--- config.mk ---
export PLATFORM = ihp-sg13g2
export DESIGN_NAME = mc_ctrl_flat
export DESIGN_NICKNAME = d
export VERILOG_FILES = /design/src/rtl/mc_ctrl_if.sv /design/src/rtl/mc_ctrl.sv /design/src/flat_wrapper.sv
export SDC_FILE = /design/constraint.sdc
export NUM_CORES = 1
export LEC_CHECK = 0
export BUFFER_PORTS_ARGS = -buffer_cell sg13g2_buf_2
export CAP_MARGIN = 20
export CORE_MARGIN = 30
export CORE_UTILIZATION = 61
export CTS_BUF_LIST = sg13g2_buf_4
export CTS_CLUSTER_DIAMETER = 40
export DETAILED_ROUTE_END_ITERATION = 10
export HOLD_SLACK_MARGIN = 0.15
export PLACE_DENSITY_LB_ADDON = 0.08
export SLEW_MARGIN = 10
export SYNTH_ARGS = -nofsm -noshare
export SYNTH_HDL_FRONTEND = slang
export SYNTH_SLANG_ARGS = --single-unit
export TNS_END_PERCENT = 1
--- constraint.sdc ---
create_clock -name clk -period 1.7 [get_ports clk]
set_input_delay 0.17 -clock clk [delete_from_list [all_inputs] [get_ports clk]]
set_output_delay 0.17 -clock clk [all_outputs]
set_load 0.02 [all_outputs]
--- src/rtl/mc_ctrl_if.sv ---
// Control bus between the mc_ctrl sequencer and the MIPS multicycle datapath.
// The sequencer uses the master modport; the datapath side uses slave.
interface mc_ctrl_if;
   logic [5:0] opcode;
   logic [5:0] funct;
   logic       zero;
   logic       mem_ready;
   logic [3:0] aluop;
   logic       alu_src_a;
   logic [1:0] alu_src_b;
   logic       iord;
   logic       mem_read;
   logic       mem_write;
   logic       ir_write;
   logic       reg_write;
   logic       reg_dst;
   logic       mem_to_reg;
   logic       pc_en;
   logic [1:0] pc_source;
   logic       illegal;

   modport master (
      input  opcode, funct, zero, mem_ready,
      output aluop, alu_src_a, alu_src_b, iord, mem_read, mem_write,
             ir_write, reg_write, reg_dst, mem_to_reg, pc_en, pc_source,
             illegal
   );

   modport slave (
      output opcode, funct, zero, mem_ready,
      input  aluop, alu_src_a, alu_src_b, iord, mem_read, mem_write,
             ir_write, reg_write, reg_dst, mem_to_reg, pc_en, pc_source,
             illegal
   );
endinterface

--- src/rtl/mc_ctrl.sv ---
// Multicycle MIPS control sequencer: fetch/decode/execute/memory/writeback FSM.
// Define MC_CTRL_JUMP_EN to build the JUMP state; otherwise opcode j is illegal.
module mc_ctrl (
   input logic       clk,
   input logic       rst_n,
   mc_ctrl_if.master bus
);

   localparam logic [3:0] ALU_ADD = 4'b0101;
   localparam logic [3:0] ALU_SUB = 4'b0110;
   localparam logic [3:0] ALU_AND = 4'b0001;
   localparam logic [3:0] ALU_OR  = 4'b0010;
   localparam logic [3:0] ALU_XOR = 4'b0100;
   localparam logic [3:0] ALU_SLT = 4'b0000;
   localparam logic [3:0] ALU_CLR = 4'b1001;

   localparam logic [5:0] OP_RTYPE = 6'b000000;
   localparam logic [5:0] OP_LW    = 6'b100011;
   localparam logic [5:0] OP_SW    = 6'b101011;
   localparam logic [5:0] OP_BEQ   = 6'b000100;
   localparam logic [5:0] OP_ADDI  = 6'b001000;
   localparam logic [5:0] OP_ORI   = 6'b001101;
`ifdef MC_CTRL_JUMP_EN
   localparam logic [5:0] OP_J     = 6'b000010;
`endif

   localparam logic [5:0] FN_ADD = 6'b100000;
   localparam logic [5:0] FN_SUB = 6'b100010;
   localparam logic [5:0] FN_AND = 6'b100100;
   localparam logic [5:0] FN_OR  = 6'b100101;
   localparam logic [5:0] FN_XOR = 6'b100110;
   localparam logic [5:0] FN_SLT = 6'b101010;

   typedef enum logic [3:0] {
      S_FETCH    = 4'd0,
      S_DECODE   = 4'd1,
      S_R_EXEC   = 4'd2,
      S_R_WB     = 4'd3,
      S_MEM_ADDR = 4'd4,
      S_MEM_RD   = 4'd5,
      S_MEM_WB   = 4'd6,
      S_MEM_WR   = 4'd7,
      S_BRANCH   = 4'd8,
      S_I_EXEC   = 4'd9,
      S_I_WB     = 4'd10
`ifdef MC_CTRL_JUMP_EN
      , S_JUMP   = 4'd11
`endif
   } state_t;

   state_t     state_q, state_d;
   logic [5:0] opc_q, opc_d;
   logic [5:0] fun_q, fun_d;

   logic [3:0] aluop;
   logic       alu_src_a;
   logic [1:0] alu_src_b;
   logic       iord;
   logic       mem_read;
   logic       mem_write;
   logic       ir_write;
   logic       reg_write;
   logic       reg_dst;
   logic       mem_to_reg;
   logic       pc_en;
   logic [1:0] pc_source;
   logic       illegal;

   function automatic logic funct_ok(input logic [5:0] f);
      return (f == FN_ADD) || (f == FN_SUB) || (f == FN_AND) ||
             (f == FN_OR)  || (f == FN_XOR) || (f == FN_SLT);
   endfunction

   function automatic logic [3:0] r_aluop(input logic [5:0] f);
      logic [3:0] op;
      op = ALU_CLR;
      case (f)
         FN_ADD:  op = ALU_ADD;
         FN_SUB:  op = ALU_SUB;
         FN_AND:  op = ALU_AND;
         FN_OR:   op = ALU_OR;
         FN_XOR:  op = ALU_XOR;
         FN_SLT:  op = ALU_SLT;
         default: op = ALU_CLR;
      endcase
      return op;
   endfunction

   always_ff @(posedge clk) begin
      if (!rst_n) begin
         state_q <= S_FETCH;
         opc_q   <= '0;
         fun_q   <= '0;
      end else begin
         state_q <= state_d;
         opc_q   <= opc_d;
         fun_q   <= fun_d;
      end
   end

   always_comb begin
      state_d    = state_q;
      opc_d      = opc_q;
      fun_d      = fun_q;
      aluop      = ALU_CLR;
      alu_src_a  = 1'b0;
      alu_src_b  = 2'd0;
      iord       = 1'b0;
      mem_read   = 1'b0;
      mem_write  = 1'b0;
      ir_write   = 1'b0;
      reg_write  = 1'b0;
      reg_dst    = 1'b0;
      mem_to_reg = 1'b0;
      pc_en      = 1'b0;
      pc_source  = 2'd0;
      illegal    = 1'b0;

      case (state_q)
         S_FETCH: begin
            mem_read  = 1'b1;
            alu_src_b = 2'd1;
            aluop     = ALU_ADD;
            ir_write  = bus.mem_ready;
            pc_en     = bus.mem_ready;
            if (bus.mem_ready) state_d = S_DECODE;
         end

         // The live IR is only trusted here; later states use the captured copy.
         S_DECODE: begin
            alu_src_b = 2'd2;
            aluop     = ALU_ADD;
            opc_d     = bus.opcode;
            fun_d     = bus.funct;
            state_d   = S_FETCH;
            case (bus.opcode)
               OP_RTYPE: begin
                  if (funct_ok(bus.funct)) state_d = S_R_EXEC;
                  else                     illegal = 1'b1;
               end
               OP_LW, OP_SW:    state_d = S_MEM_ADDR;
               OP_BEQ:          state_d = S_BRANCH;
               OP_ADDI, OP_ORI: state_d = S_I_EXEC;
`ifdef MC_CTRL_JUMP_EN
               OP_J:            state_d = S_JUMP;
`endif
               default:         illegal = 1'b1;
            endcase
         end

         S_R_EXEC: begin
            alu_src_a = 1'b1;
            alu_src_b = 2'd0;
            aluop     = r_aluop(fun_q);
            state_d   = S_R_WB;
         end

         S_R_WB: begin
            reg_write = 1'b1;
            reg_dst   = 1'b1;
            state_d   = S_FETCH;
         end

         S_MEM_ADDR: begin
            alu_src_a = 1'b1;
            alu_src_b = 2'd2;
            aluop     = ALU_ADD;
            state_d   = (opc_q == OP_LW) ? S_MEM_RD : S_MEM_WR;
         end

         S_MEM_RD: begin
            mem_read = 1'b1;
            iord     = 1'b1;
            if (bus.mem_ready) state_d = S_MEM_WB;
         end

         S_MEM_WB: begin
            reg_write  = 1'b1;
            mem_to_reg = 1'b1;
            state_d    = S_FETCH;
         end

         S_MEM_WR: begin
            mem_write = 1'b1;
            iord      = 1'b1;
            if (bus.mem_ready) state_d = S_FETCH;
         end

         S_BRANCH: begin
            alu_src_a = 1'b1;
            aluop     = ALU_SUB;
            pc_source = 2'd1;
            pc_en     = bus.zero;
            state_d   = S_FETCH;
         end

         S_I_EXEC: begin
            alu_src_a = 1'b1;
            if (opc_q == OP_ORI) begin
               alu_src_b = 2'd3;
               aluop     = ALU_OR;
            end else begin
               alu_src_b = 2'd2;
               aluop     = ALU_ADD;
            end
            state_d = S_I_WB;
         end

         S_I_WB: begin
            reg_write = 1'b1;
            state_d   = S_FETCH;
         end

`ifdef MC_CTRL_JUMP_EN
         S_JUMP: begin
            pc_source = 2'd2;
            pc_en     = 1'b1;
            state_d   = S_FETCH;
         end
`endif

         default: state_d = S_FETCH;
      endcase

      // Reset must silence every strobe immediately, not just after the edge.
      if (!rst_n) begin
         aluop      = ALU_ADD;
         alu_src_a  = 1'b0;
         alu_src_b  = 2'd1;
         iord       = 1'b0;
         mem_read   = 1'b0;
         mem_write  = 1'b0;
         ir_write   = 1'b0;
         reg_write  = 1'b0;
         reg_dst    = 1'b0;
         mem_to_reg = 1'b0;
         pc_en      = 1'b0;
         pc_source  = 2'd0;
         illegal    = 1'b0;
      end
   end

   assign bus.aluop      = aluop;
   assign bus.alu_src_a  = alu_src_a;
   assign bus.alu_src_b  = alu_src_b;
   assign bus.iord       = iord;
   assign bus.mem_read   = mem_read;
   assign bus.mem_write  = mem_write;
   assign bus.ir_write   = ir_write;
   assign bus.reg_write  = reg_write;
   assign bus.reg_dst    = reg_dst;
   assign bus.mem_to_reg = mem_to_reg;
   assign bus.pc_en      = pc_en;
   assign bus.pc_source  = pc_source;
   assign bus.illegal    = illegal;

endmodule

--- src/flat_wrapper.sv ---
// flat-port wrapper written by rule: the top's interface ports become plain ports
module mc_ctrl_flat 
  (clk, rst_n, bus_opcode, bus_funct, bus_zero, bus_mem_ready, bus_aluop, bus_alu_src_a, bus_alu_src_b, bus_iord, bus_mem_read, bus_mem_write, bus_ir_write, bus_reg_write, bus_reg_dst, bus_mem_to_reg, bus_pc_en, bus_pc_source, bus_illegal);
  mc_ctrl_if bus_i ();
  input logic clk;
  input logic rst_n;
  input wire logic [$bits(bus_i.opcode)-1:0] bus_opcode;
  input wire logic [$bits(bus_i.funct)-1:0] bus_funct;
  input wire logic [$bits(bus_i.zero)-1:0] bus_zero;
  input wire logic [$bits(bus_i.mem_ready)-1:0] bus_mem_ready;
  output wire logic [$bits(bus_i.aluop)-1:0] bus_aluop;
  output wire logic [$bits(bus_i.alu_src_a)-1:0] bus_alu_src_a;
  output wire logic [$bits(bus_i.alu_src_b)-1:0] bus_alu_src_b;
  output wire logic [$bits(bus_i.iord)-1:0] bus_iord;
  output wire logic [$bits(bus_i.mem_read)-1:0] bus_mem_read;
  output wire logic [$bits(bus_i.mem_write)-1:0] bus_mem_write;
  output wire logic [$bits(bus_i.ir_write)-1:0] bus_ir_write;
  output wire logic [$bits(bus_i.reg_write)-1:0] bus_reg_write;
  output wire logic [$bits(bus_i.reg_dst)-1:0] bus_reg_dst;
  output wire logic [$bits(bus_i.mem_to_reg)-1:0] bus_mem_to_reg;
  output wire logic [$bits(bus_i.pc_en)-1:0] bus_pc_en;
  output wire logic [$bits(bus_i.pc_source)-1:0] bus_pc_source;
  output wire logic [$bits(bus_i.illegal)-1:0] bus_illegal;
  assign bus_i.opcode = bus_opcode;
  assign bus_i.funct = bus_funct;
  assign bus_i.zero = bus_zero;
  assign bus_i.mem_ready = bus_mem_ready;
  assign bus_aluop = bus_i.aluop;
  assign bus_alu_src_a = bus_i.alu_src_a;
  assign bus_alu_src_b = bus_i.alu_src_b;
  assign bus_iord = bus_i.iord;
  assign bus_mem_read = bus_i.mem_read;
  assign bus_mem_write = bus_i.mem_write;
  assign bus_ir_write = bus_i.ir_write;
  assign bus_reg_write = bus_i.reg_write;
  assign bus_reg_dst = bus_i.reg_dst;
  assign bus_mem_to_reg = bus_i.mem_to_reg;
  assign bus_pc_en = bus_i.pc_en;
  assign bus_pc_source = bus_i.pc_source;
  assign bus_illegal = bus_i.illegal;
  mc_ctrl u_core (.clk(clk), .rst_n(rst_n), .bus(bus_i));
endmodule
# Yosys cells after proc, flatten, opt, wreduce, memory -nomap -nowiden

Index checks and enable logic that the tools add are counted.

Bits in registers: 16
RAM bits: 0
Memories kept: 0
Output and inout bits: 18
Latch bits: 0
Memory bits (read-only): 0

Bitwise logic cells: 0
Eq/ne operators: 32
$add $sub $neg: 0
$lt $le $gt $ge: 0
Shift operators: 0
Multipliers: 0
Div/mod/pow operators: 0
Mux-type cells: 38
Reduce and logical (&&, ||, !) cells: 17

Operators by type and width:

| operator             | number |
|---|---|
| $eq A6 B6 Y1 const B | 15 |
| $pmux W4 S4          | 2 |
| $pmux W4 S7          | 1 |
| $pmux W4 S6          | 1 |
| $mux W1              | 23 |
| $eq A6 B4 Y1 const B | 3 |
| $eq A4 B3 Y1 const B | 4 |
| $mux W4              | 4 |
| $eq A4 B4 Y1 const B | 3 |
| $reduce_or A2 Y1     | 5 |
| $eq A4 B2 Y1 const B | 2 |
| $eq A6 B3 Y1 const B | 1 |
| $logic_not A6 Y1     | 1 |
| $mux W2              | 3 |
| $ne A2 B2 Y1 const B | 3 |
| $pmux W2 S3          | 1 |
| $reduce_or A3 Y1     | 2 |
| $logic_or A1 B1 Y1   | 5 |
| $reduce_or A5 Y1     | 1 |
| $eq A4 B1 Y1 const B | 1 |
| $logic_not A4 Y1     | 1 |
| $pmux W1 S2          | 2 |
| $reduce_or A4 Y1     | 1 |
| $mux W3              | 1 |
| $reduce_and A3 Y1    | 1 |

# Longest topological paths before layout

Gate-level depths: netlist of run 1.

Depth in word-level cells: 10
Depth in mapped cells: 6
Mapped depth without buffers: 4

# Worst setup path after synthesis of run 1

No wires, ideal clock.

Kind: register -> output
Start: register u_core.state_q[0]
End: output bus_illegal
Path slack: 0.692 ns
Buffers on the path: 1
Stages on the path, launching flop included: 5
Arrival time: 0.838 ns
Required time: 1.530 ns
Cell sequence: dfrbpq_1 buf_8 nor2b_2 nand4_1 nor3_1

Longest elaborated chain between the ends: 3

RTL lines:

| element                | RTL line           | source |
|---|---|---|
| start, declared        | mc_ctrl.sv:51      | `state_t state_q, state_d;` |
| start signal, assigned | mc_ctrl.sv:95      | `state_q <= state_d;` |
| $eq A4 B1 Y1           | mc_ctrl.sv:119     | `case (state_q)` |
| $mux W1                | mc_ctrl.sv:119     |  |
| $mux W1                | mc_ctrl.sv:226     | `if (!rst_n) begin` |
| end, declared          | flat_wrapper.sv:23 | `output wire logic [$bits(bus_i.illegal)-1:0] bus_illegal;` |

No other way between the ends.

# Worst setup path in the final report of run 1

Start: register u_core.state_q[0]
End: output bus_aluop[0]

Longest elaborated chain between the ends: 4

RTL lines:

| element                                    | RTL line           | source |
|---|---|---|
| $eq A4 B3 Y1, or another cell as far along | mc_ctrl.sv:119     |  |
| $reduce_or A3 Y1 (no source line)          | --                 |  |
| $pmux W4 S4 *                              | mc_ctrl.sv:119     |  |
| $mux W4 *                                  | mc_ctrl.sv:226     |  |
| end, declared                              | flat_wrapper.sv:11 | `output wire logic [$bits(bus_i.aluop)-1:0] bus_aluop;` |

Every way passes the cells marked *; elsewhere a longest branch is shown, timed or not.

==> flow_metrics.tcl, run 1 <==
set metrics [dict create \
    dieArea_um2 15100 \
    synthMuxAreaShare_pct 0 \
    fp-row-count 16 \
    antenna-diode-count 0 \
    htree_levels 2 \
    drtIter0Drc 89 \
    cts_tree "built" \
    synthDistinctLibCells 33 \
    wl_metal2_um 2530 \
    cts_resized 0 \
    overflow 0 \
    route.detailed.drc 0 \
    maxCapViolCount 0 \
    syn_area_per_cell_um2 13.7 \
    grt_pass1_wl_um 8570 \
    grt_max_degree 9 \
    ys_seq_elements 16 \
    syn_to_final_growth_pct 15.6 \
    start_util_pct 64.3 \
    highest_layer "Metal4" \
    synth-xor-area-share_pct 1.80 \
    power_leakage_uw 0.0721 \
    clk-insertion-delay-late_ns 0.18 \
    io_pins 34 \
    synthSimpleGateAreaFrac_pct 36.9 \
    die_x_um 123 \
    cts_hold_buffers 0 \
    final.setup.worst_slack_ns 0.221 \
    critPathMaxFanout 7 \
    fin_tns_setup_ns 0 \
    vias 1397 \
    post-place-ws_ns 0.423 \
    die_h_um 123 \
    rsz0062_at_grt "false" \
    ant_nets 0 \
    cts-root-buf "buf_4" \
    cts_setup_buffers 0 \
    metal4WireLength_um 279 \
    syn_inst 177 \
    clock_skew_ns 0.00565 \
    ir_drop_mv 3.60 \
    synth-main-ff-cell "dfrbpq_1" \
    worstPathArrival_ns 1.31 \
    yosysWarnings 1 \
    fin_util_pct 74.3 \
    worst_slew_pin_slew_ns 0.271 \
    drv_fanout 0 \
    start_kind "flip-flop" \
    post_drt_wl_per_cell_um 24.3 \
    grt_usage_pct 4.93 \
    grt_pass1_vias 1435 \
    cts.clk_slew.worst_paths_ns 0.04 \
    cp.required_ns 1.53 \
    port_buffers 32 \
    min_period_over_period_pct 87.0 \
    synth_compound_area_share_pct 18.7 \
    outcome "finished clean" \
    cp-end-kind "primary output" \
    p_per_area_nw_per_um2 399 \
    wl_metal3_um 2770 \
    relSlewSlack_pct 89.2 \
    period_minus_slack_ns 1.48 \
    routed_wl_um 5580 \
    coreArea_um2 3770 \
    finalSetupViolations 0 \
    critPathKind "flip-flop to primary output" \
    synth_comb_area_leader "simple AND/OR/NAND/NOR gates" \
    dpl.hpwl_um 4670 \
    antenna_found_initial 0 \
    synth_seq_area_share_pct 32.3 \
    clock-sinks 16 \
    drt_pre_antenna_iters 4 \
    gp_congestion 0.560 \
    hold_class "primary input to flip-flop" \
    drive_above_1_share_pct 23.5 \
    viasPerCell 6.07 \
    numCtsBuffers 5 \
    clockBufferDepth 2 \
    fillers 196 \
    nets 248 \
    n_tap_cell 0 \
    finalHoldViolations 0 \
    syn_area_um2 2430 \
    drv_slew 0 \
    max_clock_freq_ghz 0.676 \
]
## critical path, stage by stage (launching register included)
cell      delay, ns
dfrbpq_1       0.23
buf_1          0.16
or2_1          0.21
nor4_2         0.21
a221oi_1       0.12
o21ai_1        0.06
buf_2          0.12
## layer usage
layer	vias up	GRT usage, %
Metal4	0	0
Metal1	721	-
Metal3	57	8.71
Metal2	619	11.3
Metal5	-	0
## power by group
part / internal (uW) / switching [uW]
sequential: 564 / 30.8
combinational: 126 / 202
clock: 108 / 87.8
total: 798 / 321
## sequential cells by signal, indices dropped and copies added (netlist names)
signal and flops:
u_core.state_q 4, u_core.fun_q 6, u_core.opc_q 6
## logic make-up after synthesis
logic type             Yosys count
AO/OA/AOI/OAI                   44
buffers and inverters           20
XOR/XNOR                         3
AND/OR/NAND/NOR                 92
flip-flops                      16
other                            2
## cell type report
class | count | area [um^2] | area share, %
multi-input combinational | 139 | 1390 | 49.6
inverter | 6 | 32.7 | 1.17
sequential | 16 | 784 | 28.0
tie | 17 | 123 | 4.40
clock buffer | 5 | 72.6 | 2.59
timing repair buffer | 47 | 399 | 14.2
## final timing paths
kind	start	to	slack, ns	depth (start not counted)
setup / recovery	u_core.state_q[0]	bus_aluop[0]	0.22	6
hold / removal	bus_funct[4]	u_core.fun_q[4]	0.17	3
setup reg to reg	u_core.state_q[3]	u_core.opc_q[0]	0.40	7
hold reg to reg	u_core.fun_q[4]	u_core.fun_q[4]	0.30	2
## metrics by stage
stage / total power (uW) / hold WS (ns) / std cells / instance area (um^2)
floorplan: 866 / 0.277 / 192 / 2530
global placement: 910 / 0.285 / 225 / 2730
detailed placement: 926 / 0.290 / 225 / 2730
CTS: 1120 / 0.165 / 230 / 2800
global route: 1170 / 0.176 / 230 / 2800
finish: 1120 / 0.169 / 230 / 2800
## layout by cell type, fill, tap and decap left out, drive strengths merged
cell,count
buf,52
a21oi,23
nand2,19
nand3,16
dfrbpq,16
tiehi,16
nor2,11
o21ai,9
a21o,9
nor2b,9
nand2b,8
nor3,8
inv,6
nand4,5
and2,4
and4,4
nor4,4
a221oi,3
or2,2
xor2,2
nand3b,1
xnor2,1
and3,1
tielo,1
## synthesized netlist by cell type, types with 2 or more instances
cell,number,area share [%]
nor2b_2,2,1.0
inv_1,6,1.3
or2_1,2,0.75
o21ai_1,9,3.4
nor3_1,7,2.6
and4_1,4,2.4
buf_2,3,1.1
buf_4,2,1.2
a21oi_1,22,8.2
a21o_1,9,4.7
dfrbpq_1,16,32
nand2_1,8,2.4
nand2_2,11,4.9
a221oi_1,3,1.8
buf_1,4,1.2
nor4_1,3,1.3
nand4_1,5,2.2
nor2_1,10,3.0
nand3_1,16,6.0
xor2_1,2,1.2
buf_8,5,4.9
nor2b_1,7,2.6
and2_1,4,1.5
nand2b_1,8,3.0
(Power assumes the default switching activity.)
==> inputs of run 2 (changes only) <==
--- a/config.mk
+++ b/config.mk
@@ -5,13 +5,14 @@
 export SDC_FILE = /design/constraint.sdc
 export NUM_CORES = 1
 export LEC_CHECK = 0
+export ABC_AREA = 1
 export BUFFER_PORTS_ARGS = -buffer_cell sg13g2_buf_2
 export CAP_MARGIN = 20
-export CORE_MARGIN = 30
-export CORE_UTILIZATION = 61
+export CORE_AREA = 30 30 93 96
 export CTS_BUF_LIST = sg13g2_buf_4
 export CTS_CLUSTER_DIAMETER = 40
 export DETAILED_ROUTE_END_ITERATION = 10
+export DIE_AREA = 0 0 123 126
 export HOLD_SLACK_MARGIN = 0.15
 export PLACE_DENSITY_LB_ADDON = 0.08
 export SLEW_MARGIN = 10
==> run 2 against run 1 <==
  * Power up 48%
  * Die area rose by 2.3%
  * Area after synthesis down 7.9%
  * Setup slack improved by 0.17 ns
  * Worst hold slack better by 0.035 ns
  * First-iteration DRC count down 40%
  * Critical path type unchanged
  * Critical endpoint is now bus_aluop[1]
==> flow_metrics.tcl, run 2 <==
set metrics [dict create \
    cts_setup_buffers 0 \
    numCtsBuffers 5 \
    syn_area_um2 2230 \
    antenna_found_initial 0 \
    yosysMostFrequentCell "nor2_1" \
    fin_tns_setup_ns 0 \
    wl_metal3_um 2280 \
    critPathKind "flip-flop to primary output" \
    r2r_cells 7 \
    drtIter0Drc 53 \
    yosysWarnings 1 \
    die_x_um 123 \
    final_common_cell "buf_2" \
    r2r_slack_ns 0.56 \
    power_leakage_uw 0.0892 \
    clockBufferDepth 2 \
    syn_area_per_cell_um2 11.9 \
    period_minus_slack_ns 1.31 \
    cts-root-buf "buf_4" \
    grt_usage_pct 4.31 \
    dpl.hpwl_um 4200 \
    port_buffers 32 \
    timing.rr.start "u_core.state_q[0]" \
    vias 1336 \
    synth_area_leaders "dfrbpq_1 35%, nor2_1 8.8%, o21ai_1 8.5%" \
    syn_to_final_growth_pct 20.0 \
    n_tap_cell 0 \
    rsz0062_at_grt "false" \
    rr_endpoint "u_core.fun_q[3]" \
    synth_seq_area_share_pct 35.1 \
    die_h_um 126 \
    worstPathArrival_ns 1.14 \
    max_clock_freq_ghz 0.764 \
    synth-main-ff-cell "dfrbpq_1" \
    clk-insertion-delay-late_ns 0.18 \
    outcome "finished clean" \
    p_per_area_nw_per_um2 616 \
    cp.required_ns 1.53 \
    nets 257 \
    final_cell_count_no_fill 239 \
    io_pins 34 \
    metal4WireLength_um 130 \
    ys_seq_elements 16 \
    maxCapViolCount 0 \
    route.detailed.drc 0 \
    cts_resized 0 \
    worst_slew_pin_slew_ns 0.221 \
    syn_inst 187 \
    htree_levels 2 \
    ir_drop_mv 6.58 \
    grt_pass1_vias 1293 \
    post-place-ws_ns 0.585 \
    cp-end-kind "primary output" \
    drv_slew 0 \
    cts_tree "built" \
    post_drt_wl_per_cell_um 20.3 \
    final.setup.worst_slack_ns 0.392 \
    drt_pre_antenna_iters 4 \
    viasPerCell 5.59 \
    fillers 236 \
    coreArea_um2 4010 \
    finalSetupViolations 0 \
    overflow 0 \
    antenna-diode-count 0 \
    start_util_pct 55.7 \
    mostFrequentLayoutCells "32 x buf_2, 27 x nor2_1, 24 x nand2_1, 22 x inv_1, 21 x o21ai_1" \
    synthDistinctLibCells 25 \
    hold_class "primary input to flip-flop" \
    fp-row-count 17 \
    clock-sinks 16 \
    dp.cells 234 \
    top_regs "u_core.fun_q (6), u_core.opc_q (6), u_core.state_q (4)" \
    min_period_over_period_pct 77.0 \
    drive_above_1_share_pct 23.4 \
    finalHoldViolations 0 \
    yosys-top-cells-count "27 x nor2_1, 24 x nand2_1, 22 x inv_1" \
    grt_max_degree 9 \
    start_kind "flip-flop" \
    grt_pass1_wl_um 7620 \
    relSlewSlack_pct 91.2 \
    yosysTopAreaCell "dfrbpq_1" \
    yosysTopAreaCellShare_pct 35.1 \
    routed_wl_um 4850 \
    multi_input_area_um2 1200 \
    clock_skew_ns 0.00305 \
    gp_congestion 0.552 \
    ant_nets 0 \
    hold_start "bus_funct[2]" \
    worstHoldEndpoint "u_core.fun_q[2]" \
    cts_hold_buffers 0 \
    seq_area_um2 784 \
    hold_path_depth 3 \
    critPathMaxFanout 7 \
    dieArea_um2 15500 \
    cts.clk_slew.worst_paths_ns 0.04 \
    drv_fanout 0 \
    wl_metal2_um 2440 \
]
[run 2: cell count changes in the layout (fill, tap and decap cells not counted), moves of 8 or more]
cell	previous run	this run
nor2_1	10	27
inv_1	6	22
nand2_1	8	24
o21ai_1	9	21
buf_1	15	5
a21o_1	9	1
[run 2: final cells by class]
cell class              count  area share [%]
clock buffers               5            2.71
inverters                  28            6.50
flip-flops and latches     16            29.2
tie cells                  17            4.60
repair buffers             37            12.2
multi-input cells         136            44.8
[run 2: report_power, final]
part           internal [uW]  switching, uW
registers                705           69.6
logic                    236            455
clock network            107           79.0
[run 2: cells by family after synthesis]
group | after synthesis | share of synthesized area [%]
compound gates | 41 | 16.8
buf+inv | 33 | 10.6
flops | 16 | 35.1
other cells | 2 | 0.650
simple gates | 95 | 36.9
[run 2: through the flow]
stage / area (um^2) / util [%] / total power [uW] / hold slack [ns]
after floorplan: 2340 / - / 1270 / 0.276
after global routing: 2680 / 66.8 / 1760 / 0.217
after detailed placement: 2610 / 65.0 / 1470 / 0.301
after global placement: 2610 / 65.0 / 1450 / 0.296
after CTS: 2680 / 66.8 / 1660 / 0.199
final: 2680 / 66.8 / 1650 / 0.203
[run 2: worst max-delay path, cell delays in order, from the launching register on]
cell and delay (ns):
dfrbpq_1 0.26, inv_2 0.09, nor3_2 0.21, and2_1 0.15, nand2_1 0.05, a21oi_1 0.07, buf_2 0.12
[run 2: worst max-delay path by stage]
| stage | slack (ns) | end | startpoint |
|---|---|---|---|
| after global routing | 0.28 | bus_aluop[1] | u_core.state_q[1] |
| after global placement | 0.66 | bus_illegal | u_core.state_q[0] |
| after CTS | 0.40 | bus_aluop[1] | u_core.state_q[1] |
| after detailed placement | 0.58 | u_core.fun_q[3] | u_core.state_q[0] |
| after floorplan | 0.72 | bus_pc_en | u_core.state_q[3] |
| final | 0.39 | bus_aluop[1] | u_core.state_q[1] |
[run 2: routing by layer]
metal	GRT usage, %	part of all wire [%]
Metal3	6.96	47
Metal4	0	2.7
Metal5	0	0
Metal2	10.8	50
==> inputs of run 3 (changes only) <==
--- a/config.mk
+++ b/config.mk
@@ -5,14 +5,14 @@
 export SDC_FILE = /design/constraint.sdc
 export NUM_CORES = 1
 export LEC_CHECK = 0
-export ABC_AREA = 1
+export ABC_AREA = 0
 export BUFFER_PORTS_ARGS = -buffer_cell sg13g2_buf_2
 export CAP_MARGIN = 20
-export CORE_AREA = 30 30 93 96
+export CORE_MARGIN = 30
+export CORE_UTILIZATION = 57
 export CTS_BUF_LIST = sg13g2_buf_4
 export CTS_CLUSTER_DIAMETER = 40
 export DETAILED_ROUTE_END_ITERATION = 10
-export DIE_AREA = 0 0 123 126
 export HOLD_SLACK_MARGIN = 0.15
 export PLACE_DENSITY_LB_ADDON = 0.08
 export SLEW_MARGIN = 10
==> constraint.sdc (replaced) <==
create_clock -name clk -period 1.32 [get_ports clk]
set_input_delay 0.132 -clock clk [delete_from_list [all_inputs] [get_ports clk]]
set_output_delay 0.132 -clock clk [all_outputs]
set_load 0.02 [all_outputs]
==> run 3 against run 2 <==
  * Sequential power shrank 2%
  * Critical path depth up 1
  * Cell count increased by 0.42%
  * Die area grew 1.2%
  * Core utilization is 4.7 points higher
  * First-iteration DRC count grew 110%
  * Highest routed layer is now Metal5
  * Worst hold slack worse by 0.048 ns
  * Combinational power fell by 34%
  * Clock-buffer cell count is the same
  * Clock power rose by 34%
  * Via count grew 8.5%
  * Power decreased by 11%
==> flow_metrics.tcl, run 3 (synthesis gave the netlist of run 1 again) <==
set metrics [dict create \
    clkPwrFrac_pct 17.0 \
    cp_cell_sequence "dlygate4sd3_1 -> buf_2 -> nor3_2 -> nand4_1 -> a21oi_1 -> nor3_1 -> buf_2" \
    gp_congestion 0.548 \
    port_buffers 32 \
    wl_metal3_um 2680 \
    metal4WireLength_um 282 \
    max_stage_delay_ns 0.36 \
    vias 1449 \
    cts.clk_slew.worst_paths_ns 0.03 \
    post_drt_wl_per_cell_um 23.4 \
    outcome "finished clean" \
    use_metal4_pct 0.118 \
    drive_above_1_share_pct 25.8 \
    drt_pre_antenna_iters 4 \
    clk-insertion-delay-late_ns 0.19 \
    top_regs "u_core.fun_q (6), u_core.opc_q (6), u_core.state_q (4)" \
    cp.required_ns 1.19 \
    drv_fanout 0 \
    final_common_cell "buf_2" \
    ant_nets 0 \
    placed_cell_area_um2 2750 \
    clock-sinks 16 \
    grt_usage_pct 4.98 \
    p_per_area_nw_per_um2 493 \
    finalHoldViolations 0 \
    power_leakage_uw 0.0876 \
    viasPerCell 6.04 \
    fp-row-count 17 \
    clock_skew_ns 0.00235 \
    antenna_found_initial 0 \
    worst_slew_pin_slew_ns 0.208 \
    critPathMaxFanout 3 \
    slowest_stage "dlygate4sd3_1" \
    grt_max_degree 9 \
    clockBufferDepth 2 \
    grt_pass1_vias 1455 \
    relSlewSlack_pct 91.7 \
    r2r_cells 5 \
    grt_pass1_wl_um 8860 \
    stdcell_area_um2 2980 \
    seq_power_share_pct 52.0 \
    switching_share_pct 28.2 \
    cp.depth 7 \
    routed_wl_um 5610 \
    worstPathArrival_ns 1.11 \
    crit_buf_inv 3 \
    die_x_um 125 \
    critPathMostFrequentCell "buf_2" \
    mostFrequentLayoutCells "34 x buf_2, 22 x a21oi_1, 16 x nand3_1, 16 x tiehi, 14 x dfrbpq_1" \
    dp.cells 226 \
    nets 258 \
    min_period_over_period_pct 94.1 \
    critPathKind "primary input to primary output" \
    numCtsBuffers 5 \
    dpl.hpwl_um 4580 \
    maxCapViolCount 0 \
    r2r_slack_ns 0.32 \
    drtIter0Drc 111 \
    p_sw_uw 414 \
    period_minus_slack_ns 1.24 \
    wl_metal2_um 2640 \
    final_cell_count_no_fill 240 \
    htree_levels 2 \
    hold_class "primary input to flip-flop" \
    drv_slew 0 \
    antenna-diode-count 0 \
    overflow 0 \
    hold_path_depth 3 \
    die_h_um 125 \
    metal3_usage_pct 8.07 \
    crit_family "buffers and inverters" \
    p_int_uw 1050 \
    start_kind "primary input" \
    ir_drop_mv 3.28 \
    dieArea_um2 15700 \
    route.detailed.drc 0 \
    syn_to_final_growth_pct 22.8 \
    fin_tns_setup_ns 0 \
    seq_area_um2 787 \
    power_frac_comb_pct 31.0 \
    grt_use_metal2_pct 12.2 \
    finalSetupViolations 0 \
    rsz0062_at_grt "true" \
    cp-end-kind "primary output" \
    fillers 220 \
    coreArea_um2 4160 \
    cts_tree "built" \
    start_util_pct 58.3 \
    io_pins 34 \
    n_tap_cell 0 \
    grt-busiest-layer "Metal2" \
    multi_input_area_um2 1390 \
    cts-root-buf "buf_4" \
    max_clock_freq_ghz 0.805 \
]
run 3: cell count changes in the layout (fill, tap and decap cells not counted), sizes merged, moves of 5 or more:
cell and delta:
buf +12, inv -22, a21o +8, nand2 -10
o21ai -12, nor2 -21, nor2b +5, nand3 +6
nand2b +6, dlygate4sd3 +8
run 3: area by class of cell:
type,count,area share (%)
clock buffer,5,2.44
multi-input combinational,139,46.8
tie,17,4.14
inverter,6,1.10
sequential,16,26.4
timing repair buffer,57,19.1
run 3: worst register-to-register path, stage by stage, from the launching register on:
cell	delay, ns
dfrbpq_2	0.20
buf_1	0.12
inv_1	0.13
nand4_1	0.18
a221oi_1	0.15
a21o_1	0.11
run 3: metrics by stage:
step	setup WS (ns)	power (uW)	hold slack (ns)	utilization, %
3_3_place_gp	0.265	1180	0.289	65.9
4_1_cts	0.0239	1460	0.150	70.8
6_report	0.0781	1470	0.156	71.5
3_5_place_dp	0.241	1200	0.298	65.9
5_1_grt	-0.0174	1540	0.154	71.5
2_1_floorplan	0.350	1120	0.241	-
run 3: routing by layer:
| layer | share of wire (%) | vias to the layer above |
|---|---|---|
| Metal1 | - | 741 |
| Metal5 | 0.053 | - |
| Metal4 | 5.0 | 2 |
| Metal2 | 47 | 649 |
| Metal3 | 48 | 57 |
run 3: final timing paths:
path                        to              start
min            u_core.fun_q[2]       bus_funct[2]
max reg2reg  u_core.state_q[1]  u_core.state_q[1]
max                bus_illegal      bus_opcode[4]
min reg2reg    u_core.fun_q[4]    u_core.fun_q[4]
run 3: repair_timing:
| action | CTS | global route |
|---|---|---|
| endpoints found under the setup margin | 0 | 7 |
| hold endpoints to repair | 8 | 0 |
| hold buffers | 8 | 0 |
| gates resized for setup | 0 | 7 |
| setup buffers | 0 | 1 |
run 3: power groups by stage:
stage	registers (uW)	clock network, uW	logic [uW]
final	763	249	455
after global routing	767	275	499
after CTS	760	255	444
after detailed placement	767	0	428
after global placement	764	0	417
after floorplan	754	0	361
